$ cat src/rtl/syscall_unit_if.sv
// Handshake bundle between the processor/console side and syscall_unit.
// The instruction request and the output record stream share one interface.
// master = processor + console sink side, slave = syscall_unit.
interface syscall_unit_if #(
  parameter int WIDTH = 32,
  parameter int WORDS = 4
);
  logic                   req_valid;
  logic [31:0]            instr_ID;
  logic [WIDTH-1:0]       rs;
  logic [WORDS*WIDTH-1:0] rt;
  logic                   stall;
  logic                   done;
  logic                   err;
  logic                   out_valid;
  logic                   out_ready;
  logic [1:0]             out_kind;
  logic [WIDTH-1:0]       out_data;
  logic                   out_last;
  logic                   halt;

  modport master (
    output req_valid, instr_ID, rs, rt, out_ready,
    input  stall, done, err, out_valid, out_kind, out_data, out_last, halt
  );

  modport slave (
    input  req_valid, instr_ID, rs, rt, out_ready,
    output stall, done, err, out_valid, out_kind, out_data, out_last, halt
  );
endinterface

$ cat src/rtl/syscall_unit.sv
// syscall_unit: latches a syscall (instruction ID 26), stalls the processor
// while argument words are serialised into a record FIFO, and drains that
// FIFO to a console sink. exit halts only once all earlier output is gone.
// Optional macro SYSCALL_DISPLAY_EN: simulation-only printing of popped
// records and $finish on halt; without it the block is fully synthesizable.
module syscall_unit #(
  parameter int WIDTH = 32,
  parameter int WORDS = 4,
  parameter int DEPTH = 8
) (
  input logic          clk,
  input logic          reset,
  syscall_unit_if.slave bus
);
  localparam int AW = $clog2(DEPTH);

  typedef enum logic [1:0] {IDLE, EMIT, DRAIN, HALTED} state_t;

  typedef struct packed {
    logic [1:0]       kind;
    logic             last;
    logic [WIDTH-1:0] data;
  } rec_t;

  state_t                 state_q, state_d;
  logic [WORDS*WIDTH-1:0] rt_q, rt_d;
  logic [1:0]             kind_q, kind_d;
  logic [2:0]             cnt_q, cnt_d, n_q, n_d;
  logic                   done_q, done_d, err_q, err_d, halt_q, halt_d;
  // nop/error completes one cycle after acceptance; pend_q bridges that gap
  logic                   pend_q, pend_d, perr_q, perr_d;

  rec_t                   mem_q [DEPTH];
  logic [AW-1:0]          wptr_q, rptr_q;
  logic [AW:0]            count_q, count_d;

  logic                   is_sys, accept, push, pop, ov;
  logic [WIDTH-1:0]       word;
  rec_t                   push_rec, head;

  logic                   dec_emit, dec_exit, dec_err;
  logic [1:0]             dec_kind;
  logic [2:0]             dec_n;

  assign is_sys = bus.req_valid && (bus.instr_ID == 32'd26);
  assign accept = is_sys && !done_q && !halt_q && !pend_q && (state_q == IDLE);

  // Decode the syscall code presented on rs into record kind / word count
  always_comb begin
    dec_emit = 1'b0;
    dec_exit = 1'b0;
    dec_err  = 1'b0;
    dec_kind = 2'd0;
    dec_n    = 3'd1;
    if (bus.rs == WIDTH'(1)) begin
      dec_emit = 1'b1;
    end else if (bus.rs == WIDTH'(8)) begin
      dec_emit = 1'b1;
      dec_kind = 2'd1;
    end else if (bus.rs == WIDTH'(2)) begin
      dec_exit = 1'b1;
    end else if (bus.rs == WIDTH'(3)) begin
      dec_emit = 1'b0;
    end else if (bus.rs >= WIDTH'(4) && bus.rs <= WIDTH'(7)) begin
      dec_n = {1'b0, bus.rs[1:0]} + 3'd1;
      if (int'(dec_n) > WORDS) begin
        dec_err = 1'b1;
      end else begin
        dec_emit = 1'b1;
        dec_kind = 2'd2;
      end
    end else begin
      dec_err = 1'b1;
    end
  end

  // Select argument word cnt_q for the record being pushed
  always_comb begin
    word = rt_q[WIDTH-1:0];
    for (int k = 0; k < WORDS; k++) begin
      if (cnt_q == 3'(k)) word = rt_q[k*WIDTH +: WIDTH];
    end
  end

  assign push_rec = '{kind: kind_q, last: (cnt_q == n_q - 3'd1), data: word};

  // Next-state logic for the syscall FSM and the FIFO push request
  always_comb begin
    state_d = state_q;
    rt_d    = rt_q;
    kind_d  = kind_q;
    cnt_d   = cnt_q;
    n_d     = n_q;
    done_d  = 1'b0;
    err_d   = 1'b0;
    halt_d  = halt_q;
    pend_d  = 1'b0;
    perr_d  = 1'b0;
    push    = 1'b0;
    case (state_q)
      IDLE: begin
        if (pend_q) begin
          done_d = 1'b1;
          err_d  = perr_q;
        end else if (accept) begin
          rt_d = bus.rt;
          if (dec_emit) begin
            state_d = EMIT;
            cnt_d   = 3'd0;
            n_d     = dec_n;
            kind_d  = dec_kind;
          end else if (dec_exit) begin
            state_d = DRAIN;
          end else begin
            pend_d = 1'b1;
            perr_d = dec_err;
          end
        end
      end
      EMIT: begin
        // push is gated on the registered count only: a same-cycle pop at
        // full does not make room
        if (!count_q[AW]) begin
          push  = 1'b1;
          cnt_d = cnt_q + 3'd1;
          if (cnt_q == n_q - 3'd1) begin
            done_d  = 1'b1;
            state_d = IDLE;
          end
        end
      end
      DRAIN: begin
        if (count_q == '0) begin
          done_d  = 1'b1;
          halt_d  = 1'b1;
          state_d = HALTED;
        end
      end
      default: state_d = HALTED;
    endcase
  end

  // FSM and captured-syscall registers
  always_ff @(posedge clk) begin
    if (reset) begin
      state_q <= IDLE;
      rt_q    <= '0;
      kind_q  <= 2'd0;
      cnt_q   <= 3'd0;
      n_q     <= 3'd0;
      done_q  <= 1'b0;
      err_q   <= 1'b0;
      halt_q  <= 1'b0;
      pend_q  <= 1'b0;
      perr_q  <= 1'b0;
    end else begin
      state_q <= state_d;
      rt_q    <= rt_d;
      kind_q  <= kind_d;
      cnt_q   <= cnt_d;
      n_q     <= n_d;
      done_q  <= done_d;
      err_q   <= err_d;
      halt_q  <= halt_d;
      pend_q  <= pend_d;
      perr_q  <= perr_d;
    end
  end

  assign ov      = (count_q != '0);
  assign pop     = ov && bus.out_ready;
  assign count_d = count_q + (AW+1)'(push) - (AW+1)'(pop);

  // FIFO pointers and occupancy; pointers wrap naturally at DEPTH
  always_ff @(posedge clk) begin
    if (reset) begin
      wptr_q  <= '0;
      rptr_q  <= '0;
      count_q <= '0;
    end else begin
      if (push) wptr_q <= wptr_q + 1'b1;
      if (pop)  rptr_q <= rptr_q + 1'b1;
      count_q <= count_d;
    end
  end

  // FIFO storage; contents need no reset since occupancy qualifies them
  always_ff @(posedge clk) begin
    if (!reset && push) mem_q[wptr_q] <= push_rec;
  end

  assign head = mem_q[rptr_q];

  assign bus.stall     = is_sys && !done_q && !halt_q;
  assign bus.done      = done_q;
  assign bus.err       = err_q;
  assign bus.halt      = halt_q;
  assign bus.out_valid = ov;
  assign bus.out_kind  = ov ? head.kind : 2'd0;
  assign bus.out_data  = ov ? head.data : '0;
  assign bus.out_last  = ov ? head.last : 1'b0;

`ifdef SYSCALL_DISPLAY_EN
  // Console model: print each popped record, end simulation on halt
  always @(posedge clk) begin
    if (!reset && pop) begin
      case (head.kind)
        2'd0:    $display("%d", $signed(head.data));
        2'd1:    $display("%d", head.data);
        default: $display("%s", head.data);
      endcase
    end
    if (!reset && state_q == DRAIN && state_d == HALTED) begin
      #5 $finish;
    end
  end
`else
  // Synthesizable build: halt is the only exit indication.
`endif

endmodule

$ cat src/flat_wrapper.sv
// flat-port wrapper written by rule: the top's interface ports become plain ports
module syscall_unit_flat 
#(
  parameter int WIDTH = 32,
  parameter int WORDS = 4,
  parameter int DEPTH = 8
)
  (clk, reset, bus_req_valid, bus_instr_ID, bus_rs, bus_rt, bus_out_ready, bus_stall, bus_done, bus_err, bus_out_valid, bus_out_kind, bus_out_data, bus_out_last, bus_halt);
  syscall_unit_if #(.WIDTH(WIDTH), .WORDS(WORDS)) bus_i ();
  input logic clk;
  input logic reset;
  input wire logic [$bits(bus_i.req_valid)-1:0] bus_req_valid;
  input wire logic [$bits(bus_i.instr_ID)-1:0] bus_instr_ID;
  input wire logic [$bits(bus_i.rs)-1:0] bus_rs;
  input wire logic [$bits(bus_i.rt)-1:0] bus_rt;
  input wire logic [$bits(bus_i.out_ready)-1:0] bus_out_ready;
  output wire logic [$bits(bus_i.stall)-1:0] bus_stall;
  output wire logic [$bits(bus_i.done)-1:0] bus_done;
  output wire logic [$bits(bus_i.err)-1:0] bus_err;
  output wire logic [$bits(bus_i.out_valid)-1:0] bus_out_valid;
  output wire logic [$bits(bus_i.out_kind)-1:0] bus_out_kind;
  output wire logic [$bits(bus_i.out_data)-1:0] bus_out_data;
  output wire logic [$bits(bus_i.out_last)-1:0] bus_out_last;
  output wire logic [$bits(bus_i.halt)-1:0] bus_halt;
  assign bus_i.req_valid = bus_req_valid;
  assign bus_i.instr_ID = bus_instr_ID;
  assign bus_i.rs = bus_rs;
  assign bus_i.rt = bus_rt;
  assign bus_i.out_ready = bus_out_ready;
  assign bus_stall = bus_i.stall;
  assign bus_done = bus_i.done;
  assign bus_err = bus_i.err;
  assign bus_out_valid = bus_i.out_valid;
  assign bus_out_kind = bus_i.out_kind;
  assign bus_out_data = bus_i.out_data;
  assign bus_out_last = bus_i.out_last;
  assign bus_halt = bus_i.halt;
  syscall_unit #(.WIDTH(WIDTH), .WORDS(WORDS), .DEPTH(DEPTH)) u_core (.clk(clk), .reset(reset), .bus(bus_i));
endmodule
$ cat config.mk
export PLATFORM = asap7
export DESIGN_NAME = syscall_unit_flat
export DESIGN_NICKNAME = d
export VERILOG_FILES = /design/src/rtl/syscall_unit_if.sv /design/src/rtl/syscall_unit.sv /design/src/flat_wrapper.sv
export SDC_FILE = /design/constraint.sdc
export NUM_CORES = 1
export LEC_CHECK = 0
export BUFFER_PORTS_ARGS = -buffer_cell BUFx2_ASAP7_75t_R
export CORE_MARGIN = 1
export CORE_UTILIZATION = 35
export CORNER = TC
export CTS_BUF_LIST = BUFx8_ASAP7_75t_R
export CTS_CLUSTER_DIAMETER = 8
export DETAILED_ROUTE_END_ITERATION = 12
export PLACE_DENSITY_LB_ADDON = 0.1
export REMOVE_ABC_BUFFERS = 1
export SETUP_SLACK_MARGIN = 10.0
export SYNTH_ARGS = -nofsm -noshare
export SYNTH_HDL_FRONTEND = slang
export SYNTH_SLANG_ARGS = --single-unit
export TNS_END_PERCENT = 100
$ cat constraint.sdc
# times in ps, capacitances in fF
create_clock -name clk -period 1005 [get_ports clk]
set_clock_uncertainty 5 [all_clocks]
set_input_delay 201 -clock clk [delete_from_list [all_inputs] [get_ports clk]]
set_output_delay 201 -clock clk [all_outputs]
set_load 2 [all_outputs]
Yosys cells after proc, flatten, opt, wreduce, memory -nomap -nowiden
Memory sizes are Yosys's and may differ from the RTL's. A register that Yosys moved wholly into a read port is not among the register bits.
Cells that the tools add are included.
{ "totals": {"n_memories": 1, "in_bits": 196, "word_cells": 122, "mem_bits_rw": 280, "ff_bits": 153} }
{ "classes": {"order_cmp": 3, "n_bitwise": 3, "n_mux": 53, "n_addsub": 7, "eq_ne": 18, "n_reduce_logical": 24} }
{ "memory_table": {"columns": ["memory", "depth", "width", "read_ports", "rd_clocked_by_memory_dff", "write_ports", "line", "text"], "rows": [
  ["u_core.mem_q", 8, 35, 1, 1, 1, "syscall_unit.sv:33", "rec_t mem_q [DEPTH];"]
]} }
{ "op_table": {"columns": ["operator", "count"], "rows": [
  ["$mux W32", 4],
  ["$eq A32 B2 Y1 const B", 2],
  ["$mux W3", 11],
  ["$eq A32 B1 Y1 const B", 1],
  ["$eq A32 B4 Y1 const B", 1],
  ["$eq A32 B5 Y1 const B", 1],
  ["$ge A32 B3 Y1 const B", 1],
  ["$le A32 B3 Y1 const B", 1],
  ["$mux W2", 14],
  ["$mux W1", 21],
  ["$reduce_or A10 Y1", 1],
  ["$add A3 B1 Y3 const B", 3],
  ["$logic_and A1 B1 Y1", 8],
  ["$ne A2 B1 Y1 const B", 4],
  ["$eq A3 B2 Y1 const B", 2],
  ["$pmux W2 S3", 1],
  ["$pmux W3 S2", 1],
  ["$reduce_and A6 Y1", 1],
  ["$reduce_and A5 Y1", 1],
  ["$reduce_or A5 Y1", 1],
  ["$add A4 B1 Y4", 1],
  ["$logic_not A1 Y1", 4],
  ["$logic_not A4 Y1", 1],
  ["$ne A2 B2 Y1 const B", 2],
  ["18 further kinds", 20]
]} }

Logic depth before layout (Yosys ltp)
Gate-level depths: netlist (run 1).
{ "depth": {"word_depth": 12, "mapped_depth": 10} }

Worst setup path after synthesis (run 1)
Ideal clock, no wire load.
{ "synth_path": {"path_kind": "in2out", "from": "in bus_instr_ID[4]", "to": "out bus_stall", "t_required_ps": 799.0, "slack_ps": 491.3, "n_path_buf": 0, "stages": 5, "arrival_ps": 307.7, "cell_sequence": "INVx1 -> OR4x1 -> NOR2x1 -> AND3x1 -> AND2x2"} }
{ "synth_via": {"elab_chain_cells": 4} }
{ "synth_rtl": {"columns": ["item", "line", "text"], "rows": [
  ["start: declaration", "flat_wrapper.sv:13", "input wire logic [$bits(bus_i.instr_ID)-1:0] bus_instr_ID;"],
  ["$eq A32 B5 Y1", "syscall_unit.sv:45", "assign is_sys = bus.req_valid && (bus.instr_ID == 32'd26);"],
  ["$logic_and A1 B1 Y1", "syscall_unit.sv:45", null],
  ["$logic_and A1 B1 Y1 (2 in a row)", "syscall_unit.sv:194", "assign bus.stall = is_sys && !done_q && !halt_q;"],
  ["end: declaration", "flat_wrapper.sv:17", "output wire logic [$bits(bus_i.stall)-1:0] bus_stall;"]
]} }
Every way passes these cells.

==> results of run 1 <==
-- flip-flops by register name, indices dropped and copies added (netlist names), 2 cells and up, named ones only --
register        count
u_core.mem_q      280
u_core.rt_q       128
u_core.count_q      4
u_core.cnt_q        3
u_core.n_q          3
u_core.rptr_q       3
u_core.wptr_q       3
u_core.kind_q       2
u_core.state_q      2
-- worst max-delay path, stage by stage (launching register included) --
cell	delay (ps)
DFFHQNx2	54
BUFx3	89
INVx2	144
OA211x2	90
OR3x1	30
OA211x2	35
BUFx2	24
-- routing by layer --
metal  part of all wire [%]  global-route usage, %
M7                        0                      0
M6                        0                      0
M5                      2.8                   1.78
M3                       46                   17.1
M4                      7.3                   2.54
M2                       43                   21.4
-- through the flow --
step / TNS [ps] / hold WS (ps) / cell area [um2] / utilization, %
floorplan: -10151 / 54.3 / 282 / -
global placement: 0 / 56.8 / 309 / 36.9
detailed placement: 0 / 56.3 / 309 / 36.9
CTS: 0 / 56.4 / 322 / 38.4
global route: 0 / 59.5 / 323 / 38.5
finish: 0 / 55.9 / 323 / 38.5
-- area by class of cell --
class	instances	area [um2]
clock buffer	62	10.8
clock inverter	37	1.69
fill	4237	515
inverter	178	7.83
multi-input combinational	1526	147
sequential	436	127
tap	268	7.81
timing repair buffer	264	20.5
-- cell usage in the layout (no fill, tap or decap), types with 2 or more instances in the layout --
| cell type | synthesis | final |
|---|---|---|
| XNOR2x2 | 6 | 6 |
| OA21x2 | 68 | 68 |
| AND4x1 | 8 | 8 |
| OR4x1 | 23 | 23 |
| NOR3x1 | 3 | 3 |
| AOI211x1 | 3 | 3 |
| BUFx24 | 0 | 2 |
| INVx1 | 178 | 211 |
| OR2x2 | 35 | 35 |
| BUFx3 | 4 | 24 |
| OR2x4 | 2 | 2 |
| INVx2 | 0 | 2 |
| XOR2x2 | 2 | 2 |
| NAND2x1 | 320 | 320 |
| OR3x1 | 94 | 94 |
| AOI21x1 | 39 | 39 |
| AND3x1 | 52 | 52 |
| AND2x2 | 143 | 143 |
| OR4x2 | 3 | 3 |
| DFFHQNx1 | 436 | 434 |
| NOR2x1 | 143 | 143 |
| OR5x1 | 10 | 10 |
| BUFx8 | 0 | 62 |
| BUFx2 | 173 | 235 |
| OAI21x1 | 2 | 2 |
| BUFx6f | 0 | 3 |
| AO21x1 | 266 | 266 |
| OA211x2 | 300 | 300 |
-- power by group through the flow --
| stage | Sequential (uW) | Combinational (uW) | Clock (uW) |
|---|---|---|---|
| finish | 551 | 296 | 403 |
| global route | 551 | 312 | 429 |
| CTS | 551 | 294 | 410 |
| detailed placement | 566 | 293 | 0 |
| global placement | 566 | 293 | 0 |
| floorplan | 599 | 219 | 0 |
-- worst max path at each step --
stage,start,end,cells after the start
6_report,flip-flop,bus_out_kind[1],6
5_1_grt,flip-flop,bus_out_kind[1],6
4_1_cts,flip-flop,bus_out_last,6
3_5_place_dp,flip-flop,bus_out_last,6
3_3_place_gp,flip-flop,bus_out_kind[1],6
2_1_floorplan,flip-flop,bus_out_kind[0],4
-- cells by family (layout without fill, tap and decap cells) --
kind of cell    after synthesis  count (layout)  share of synthesized area (%)
xor+xnor                      8               8                          0.434
buf+inv                     366             541                           7.45
flops                       436             436                           43.0
fa+ha+maj                     1               1                         0.0690
simple gates                837             837                           25.1
compound gates              680             680                           23.9
==> out/results.txt, run 1 <==
Outcome -> finished, final reports clean
H-Tree Depth -> 2
Max Cap Viol -> 0
Synth Instances -> 2328
CTS Sinks -> 436
Final setup margin -> 221 ps
DR WL M4 -> 532 um
Top post-synthesis cells by area -> DFFHQNx1 43%, OA211x2 12%, NAND2x1 9.5%
Number of remaining DRC errors -> 0
CTS clk-pin slew, worst paths -> 14 ps
Share of cells above drive strength 1 -> 35.6%
Sw Ratio -> 27.9%
WL M3 -> 3370 um
Largest net degree at the start of global routing -> 134
Post-CTS sizing -> 0
Initial core utilization -> 35.3%
Worst reg2reg path startpoint -> u_core.state_q[1]
Startpoint types -> flip-flop
Final ANT Viol Nets -> 0
CTS Buf Count -> 55
Prevailing post-synth register cell -> DFFHQNx1
Hold-fix buffers, CTS -> 0
Vias -> 20800
Post-Place Setup Slack -> 315 ps
Placed instance count -> 2670
Cells on Worst Hold Path -> 2
Crit path DAT -> 578 ps
Vias/cell -> 7.50
FMAX -> 1280 MHz
Mapped Area -> 296 um2
Sequential share of the synthesized area -> 43.0%
Final Max Tran Viols -> 0
Root Driver -> BUFx8
Yosys warnings -> 1
Peak supply drop -> 1190 uV
Fin. Hold Viols -> 0
Layout area overhead -> 9.04%
Row count -> 107
Worst-skew pair later-pin latency -> 89 ps
Minimum clock period -> 784 ps
Hold EP -> u_core.bus.err
Grt total ovfl -> 0
Clock buffer depth -> 3
Final nets -> 2658
Critical path class -> reg2out
N_diodes -> 0
Clock power frac -> 32.2%
M2 WL -> 3160 um
CP required -> 799 ps
HP Class -> reg2reg
Final non-filler cell total -> 2771
Routability cong. -> 0.540
Yosys top cell by area -> DFFHQNx1
Relative slew slack -> 8.25%
Post-Route WL -> 7260 um
IO buf count -> 235
DP Wirelength -> 4410 um
Core area -> 838 um2
Period utilization -> 78.0%
FF-to-FF setup slack -> 484 ps
Endpoints failing setup -> 0
Die footprint -> 965 um2
Reg2reg end -> u_core.mem_q[1][19]
Drt initial violations -> 489
Net Switching -> 348 uW
Actual slew at the worst max-slew pin -> 294 ps
Top cells by count, synth -> 436 x DFFHQNx1, 320 x NAND2x1, 300 x OA211x2
Postcts setup bufs -> 0
P_int -> 901 uW
First-pass GRT wire length -> 10700 um
Hold path startpoint -> u_core.perr_q
Width of the die -> 31.1 um
Power Density -> 3870 nW/um2
Vias in the first global route -> 19000
Chip Height -> 31.1 um
Share of the synthesized area in the top cell type -> 43.0%
I/O pin total -> 236
Netlist cell types -> 29
Sequential share of power -> 44.1%
CP max FO -> 80
P_leak -> 0.309 uW
Post-synthesis average cell area -> 0.127 um2
Routed wire length per instance -> 2.62 um
Most common cell in the netlist -> DFFHQNx1
Logic pwr share -> 23.7%
Final Power -> 1250 uW
CTS tree -> built
CP Capture Type -> primary output
RSZ-0062 raised after global routing -> false
Flops & latches, synth -> 436
Pre-antenna DRT Iters -> 4
Ys async rst share -> 0%
Worst reg2reg path depth -> 7
Global-route usage over all layers -> 8.79%
Power figures use the tool's default switching activity.
==> run 2: changes to the inputs <==
==> constraint.sdc (replaced) <==
# times in ps, capacitances in fF
create_clock -name clk -period 820 [get_ports clk]
set_clock_uncertainty 5 [all_clocks]
set_input_delay 164 -clock clk [delete_from_list [all_inputs] [get_ports clk]]
set_output_delay 164 -clock clk [all_outputs]
set_load 2 [all_outputs]
==> run 2 against run 1 <==
Against the previous run:
- critical path type unchanged
- cell count barely moved
- via count fell by 0.24%
- sequential share of layout area barely moved
- critical path depth fell by 1
==> out/results.txt, run 2 (synthesis gave the netlist of run 1 again) <==
Outcome -> finished, final reports clean
Core area -> 838 um2
Relative slew slack -> 13.1%
Hold Slack -> 57.5 ps
Biggest regs -> u_core.mem_q x280, u_core.rt_q x128, u_core.count_q x4
CTS Buf Count -> 55
CTS clk-pin slew, worst paths -> 15 ps
Final Power -> 1540 uW
Max stage delay on crit path -> 113 ps
Placed cell areas -> 309 um2
Largest net degree at the start of global routing -> 115
Clock buffer depth -> 3
HP Class -> reg2reg
Final nets -> 2656
Worst-skew pair later-pin latency -> 89 ps
Share of cells above drive strength 1 -> 35.8%
Pre-antenna DRT Iters -> 4
Crit path DAT -> 505 ps
N_diodes -> 0
Grt total ovfl -> 0
Most common cell after layout, fill and taps aside -> DFFHQNx1
Commonest non-fill, non-tap cells in the layout -> 434 x DFFHQNx1, 320 x NAND2x1, 300 x OA211x2
Row count -> 107
Largest reg by FF count -> u_core.mem_q
Routed wire length per instance -> 2.64 um
Number of remaining DRC errors -> 0
Buf+Inv Stages, Crit Path -> 2
Drt initial violations -> 478
Vias in the first global route -> 19000
Root Driver -> BUFx8
Post-CTS sizing -> 0
Fin. Hold Viols -> 0
CTS Sinks -> 436
Chip Height -> 31.1 um
CTS tree -> built
RSZ-0062 raised after global routing -> false
Peak supply drop -> 1860 uV
Die footprint -> 965 um2
Cell area after layout -> 323 um2
CP Capture Type -> primary output
Power Density -> 4780 nW/um2
Post-Route WL -> 7310 um
DP Wirelength -> 4450 um
Slowest-stage cell, CP -> INVx2
Max Cap Viol -> 0
Hold path startpoint -> u_core.perr_q
Minimum clock period -> 674 ps
Global-route usage over all layers -> 8.89%
Crit-path leading delay family -> buffers and inverters
CP required -> 651 ps
Most used cell, CP -> OA211x2
CP max FO -> 67
Worst reg2reg path startpoint -> u_core.state_q[1]
Hold-fix buffers, CTS -> 0
FMAX -> 1480 MHz
IO buf count -> 235
First-pass GRT wire length -> 10800 um
Endpoints failing setup -> 0
Vias/cell -> 7.49
Actual slew at the worst max-slew pin -> 278 ps
I/O pin total -> 236
Critical path class -> reg2out
Startpoint types -> flip-flop
Final Max Tran Viols -> 0
Period utilization -> 82.2%
H-Tree Depth -> 2
Final ANT Viol Nets -> 0
Initial core utilization -> 35.3%
Cell Chain, Critical Path -> INVx2 -> OA211x2 -> OR3x1 -> OA211x2 -> BUFx2
Vias -> 20700
P_leak -> 0.308 uW
Layout area overhead -> 9.06%
Postcts setup bufs -> 0
Largest register FFs -> 280
Width of the die -> 31.1 um
Routability cong. -> 0.539
## run 2: worst paths after layout
kind                                             to  slack (ps)  depth (start not counted)
worst max-delay path                   bus_out_last         146                          5
worst min-delay path                 u_core.bus.err          58                          2
worst max register to register  u_core.mem_q[1][10]         324                          7
worst min register to register       u_core.bus.err          58                          2
## run 2: metal layers
layer  wire, um  track usage (%)
M7            0                0
M6            2                0
M5          210             1.83
M4          484             2.24
M3         3360             17.4
M2         3260             21.9
## run 2: layout make-up
| type | instances | area [um2] |
|---|---|---|
| clock inverter | 33 | 1.57 |
| sequential | 436 | 127 |
| timing repair buffer | 262 | 20.0 |
| fill | 4126 | 515 |
| clock buffer | 66 | 11.5 |
| multi-input combinational | 1526 | 147 |
| inverter | 178 | 7.83 |
| tap | 268 | 7.81 |
## run 2: through the flow
step / worst slack [ps] / cells / setup TNS, ps / utilization, %
3_5_place_dp: 241 / 2670 / 0 / 36.9
3_3_place_gp: 254 / 2670 / 0 / 36.9
6_report: 146 / 2769 / 0 / 38.5
2_1_floorplan: -646 / 2140 / -25972 / -
4_1_cts: 142 / 2769 / 0 / 38.5
5_1_grt: 119 / 2769 / 0 / 38.5
## run 2: worst reg2reg max path: cells and delay by family (launching register included)
| family | cells | stage delay (ps) |
|---|---|---|
| compound gates | 1 | 25 |
| buf+inv | 2 | 120 |
| flops | 1 | 69 |
| simple gates | 4 | 262 |
## run 2: power breakdown
part	internal [uW]	switching, uW	leakage (uW)	total [uW]
clock	279	234	0.0168	512
combinational	181	179	0.195	360
sequential	654	16.9	0.0963	671
==> run 3: changes to the inputs <==
==> constraint.sdc (replaced) <==
# times in ps, capacitances in fF
create_clock -name clk -period 690 [get_ports clk]
set_clock_uncertainty 5 [all_clocks]
set_input_delay 138 -clock clk [delete_from_list [all_inputs] [get_ports clk]]
set_output_delay 138 -clock clk [all_outputs]
set_load 2 [all_outputs]
==> run 3 against run 2 <==
Against the previous run:
- first-iteration DRC count down 8.8%
- non-clock buffer count up 6
- design area rose by 0.22%
- register-to-register slack worse by 100 ps
- cell count unchanged
- via count is 0.78% higher
- sequential share of layout area fell by 0.085 points
- die area is the same
==> out/results.txt, run 3 (synthesis gave the netlist of run 1 again) <==
Relative slew slack -> 20.3%
Actual slew at the worst max-slew pin -> 255 ps
Vias -> 20900
Vias in the first global route -> 19200
Crit-path leading delay family -> buffers and inverters
Net Switching -> 502 uW
I/O pin total -> 236
Endpoints failing setup -> 0
FMAX -> 1710 MHz
Number of remaining DRC errors -> 0
Fin. Hold Viols -> 0
Outcome -> finished, final reports clean
Logic pwr share -> 23.3%
RSZ-0062 raised after global routing -> false
Max Cap Viol -> 0
Crit path DAT -> 441 ps
Core area -> 838 um2
Minimum clock period -> 584 ps
Sequential share of power -> 43.4%
Biggest regs -> u_core.mem_q x280, u_core.rt_q x128, u_core.count_q x4
Root Driver -> BUFx8
Post-CTS sizing -> 0
Share of cells above drive strength 1 -> 36.0%
Clock buffer depth -> 3
CTS Buf Count -> 54
Chip Height -> 31.1 um
First-pass GRT wire length -> 10800 um
Most common cell after layout, fill and taps aside -> DFFHQNx1
Row count -> 107
CP max FO -> 16
Vias/cell -> 7.55
Hold-fix buffers, CTS -> 0
Critical path class -> reg2out
Pre-antenna DRT Iters -> 4
Grt total ovfl -> 0
N_diodes -> 0
CTS clk-pin slew, worst paths -> 16 ps
M4 GRT Util -> 2.25%
DP Wirelength -> 4470 um
H-Tree Depth -> 2
Global route hottest layer -> M2
Cell Chain, Critical Path -> AND2x2 -> AND3x1 -> INVx1 -> BUFx3 -> AND3x1 -> BUFx2
P_leak -> 0.310 uW
Postcts setup bufs -> 0
Peak supply drop -> 2490 uV
M3 Track Usage GR -> 17.1%
Startpoint types -> flip-flop
Routability cong. -> 0.537
IO buf count -> 235
Final ANT Viol Nets -> 0
Clock power frac -> 33.3%
Worst-skew pair later-pin latency -> 90 ps
M2 Use GR -> 21.9%
Drt initial violations -> 436
Width of the die -> 31.1 um
Post-Route WL -> 7250 um
Die footprint -> 965 um2
Largest net degree at the start of global routing -> 138
CP required -> 547 ps
Final Max Tran Viols -> 0
Period utilization -> 84.6%
Largest reg by FF count -> u_core.mem_q
CTS tree -> built
FF-to-FF setup slack -> 220 ps
Power Density -> 5670 nW/um2
P_int -> 1330 uW
HP Class -> reg2reg
CP Capture Type -> primary output
Commonest non-fill, non-tap cells in the layout -> 434 x DFFHQNx1, 320 x NAND2x1, 300 x OA211x2
Routed wire length per instance -> 2.62 um
Buf+Inv Stages, Crit Path -> 3
# fillers -> 4085
Max stage delay on crit path -> 81 ps
Largest register FFs -> 280
Final nets -> 2661
Most used cell, CP -> AND3x1
Layout area overhead -> 9.30%
Final Util -> 38.6%
CTS Sinks -> 436
Hold Slack -> 56.4 ps
Sw Ratio -> 27.4%
Slowest-stage cell, CP -> INVx1
Initial core utilization -> 35.3%
Global-route usage over all layers -> 8.83%
run 3: worst register-to-register path: stages, from the launching register on:
cell and delay [ps]:
DFFHQNx1 67, INVx1 39, OR3x1 57, OR3x1 56
OR3x1 117, BUFx3 68, AND2x2 34, AO21x1 21
run 3: per-layer routing:
metal | wire, um | part of all wire [%]
M6 | 0 | 0
M7 | 0 | 0
M4 | 500 | 6.9
M2 | 3230 | 45
M5 | 196 | 2.7
M3 | 3320 | 46
run 3: path summary, 6_finish.rpt:
kind	startpoint	end	cells past startpoint
setup / recovery	u_core.count_q[3]	bus_out_data[22]	6
hold / removal	u_core.perr_q	u_core.bus.err	2
setup reg to reg	u_core.state_q[1]	u_core.mem_q[7][26]	7
hold reg to reg	u_core.perr_q	u_core.bus.err	2
run 3: power by group through the flow:
stage	logic (uW)	clock network [uW]	registers, uW
after global routing	451	646	796
after global placement	430	0	818
after floorplan	319	0	872
after CTS	432	621	795
final	427	611	795
after detailed placement	431	0	818
run 3: layout make-up:
cell class                      instances  area, um2  area share (%)
Clock buffer                           68       11.9            3.68
Inverter                              178       7.83            2.42
Timing Repair Buffer                  268       20.8            6.43
Clock inverter                         25       1.17           0.361
Multi-Input combinational cell       1526        147            45.4
Tap cell                              268       7.81            2.42
Sequential cell                       436        127            39.3
run 3: through the flow:
step | total power, uW | setup WS (ps) | area (um2) | std cells | setup TNS [ps]
floorplan | 1190 | -750 | 282 | 2140 | -49398
global placement | 1250 | 152 | 310 | 2676 | 0
detailed placement | 1250 | 148 | 310 | 2676 | 0
CTS | 1850 | 97.2 | 323 | 2769 | 0
global route | 1890 | 85.0 | 323 | 2769 | 0
finish | 1830 | 106 | 323 | 2769 | 0
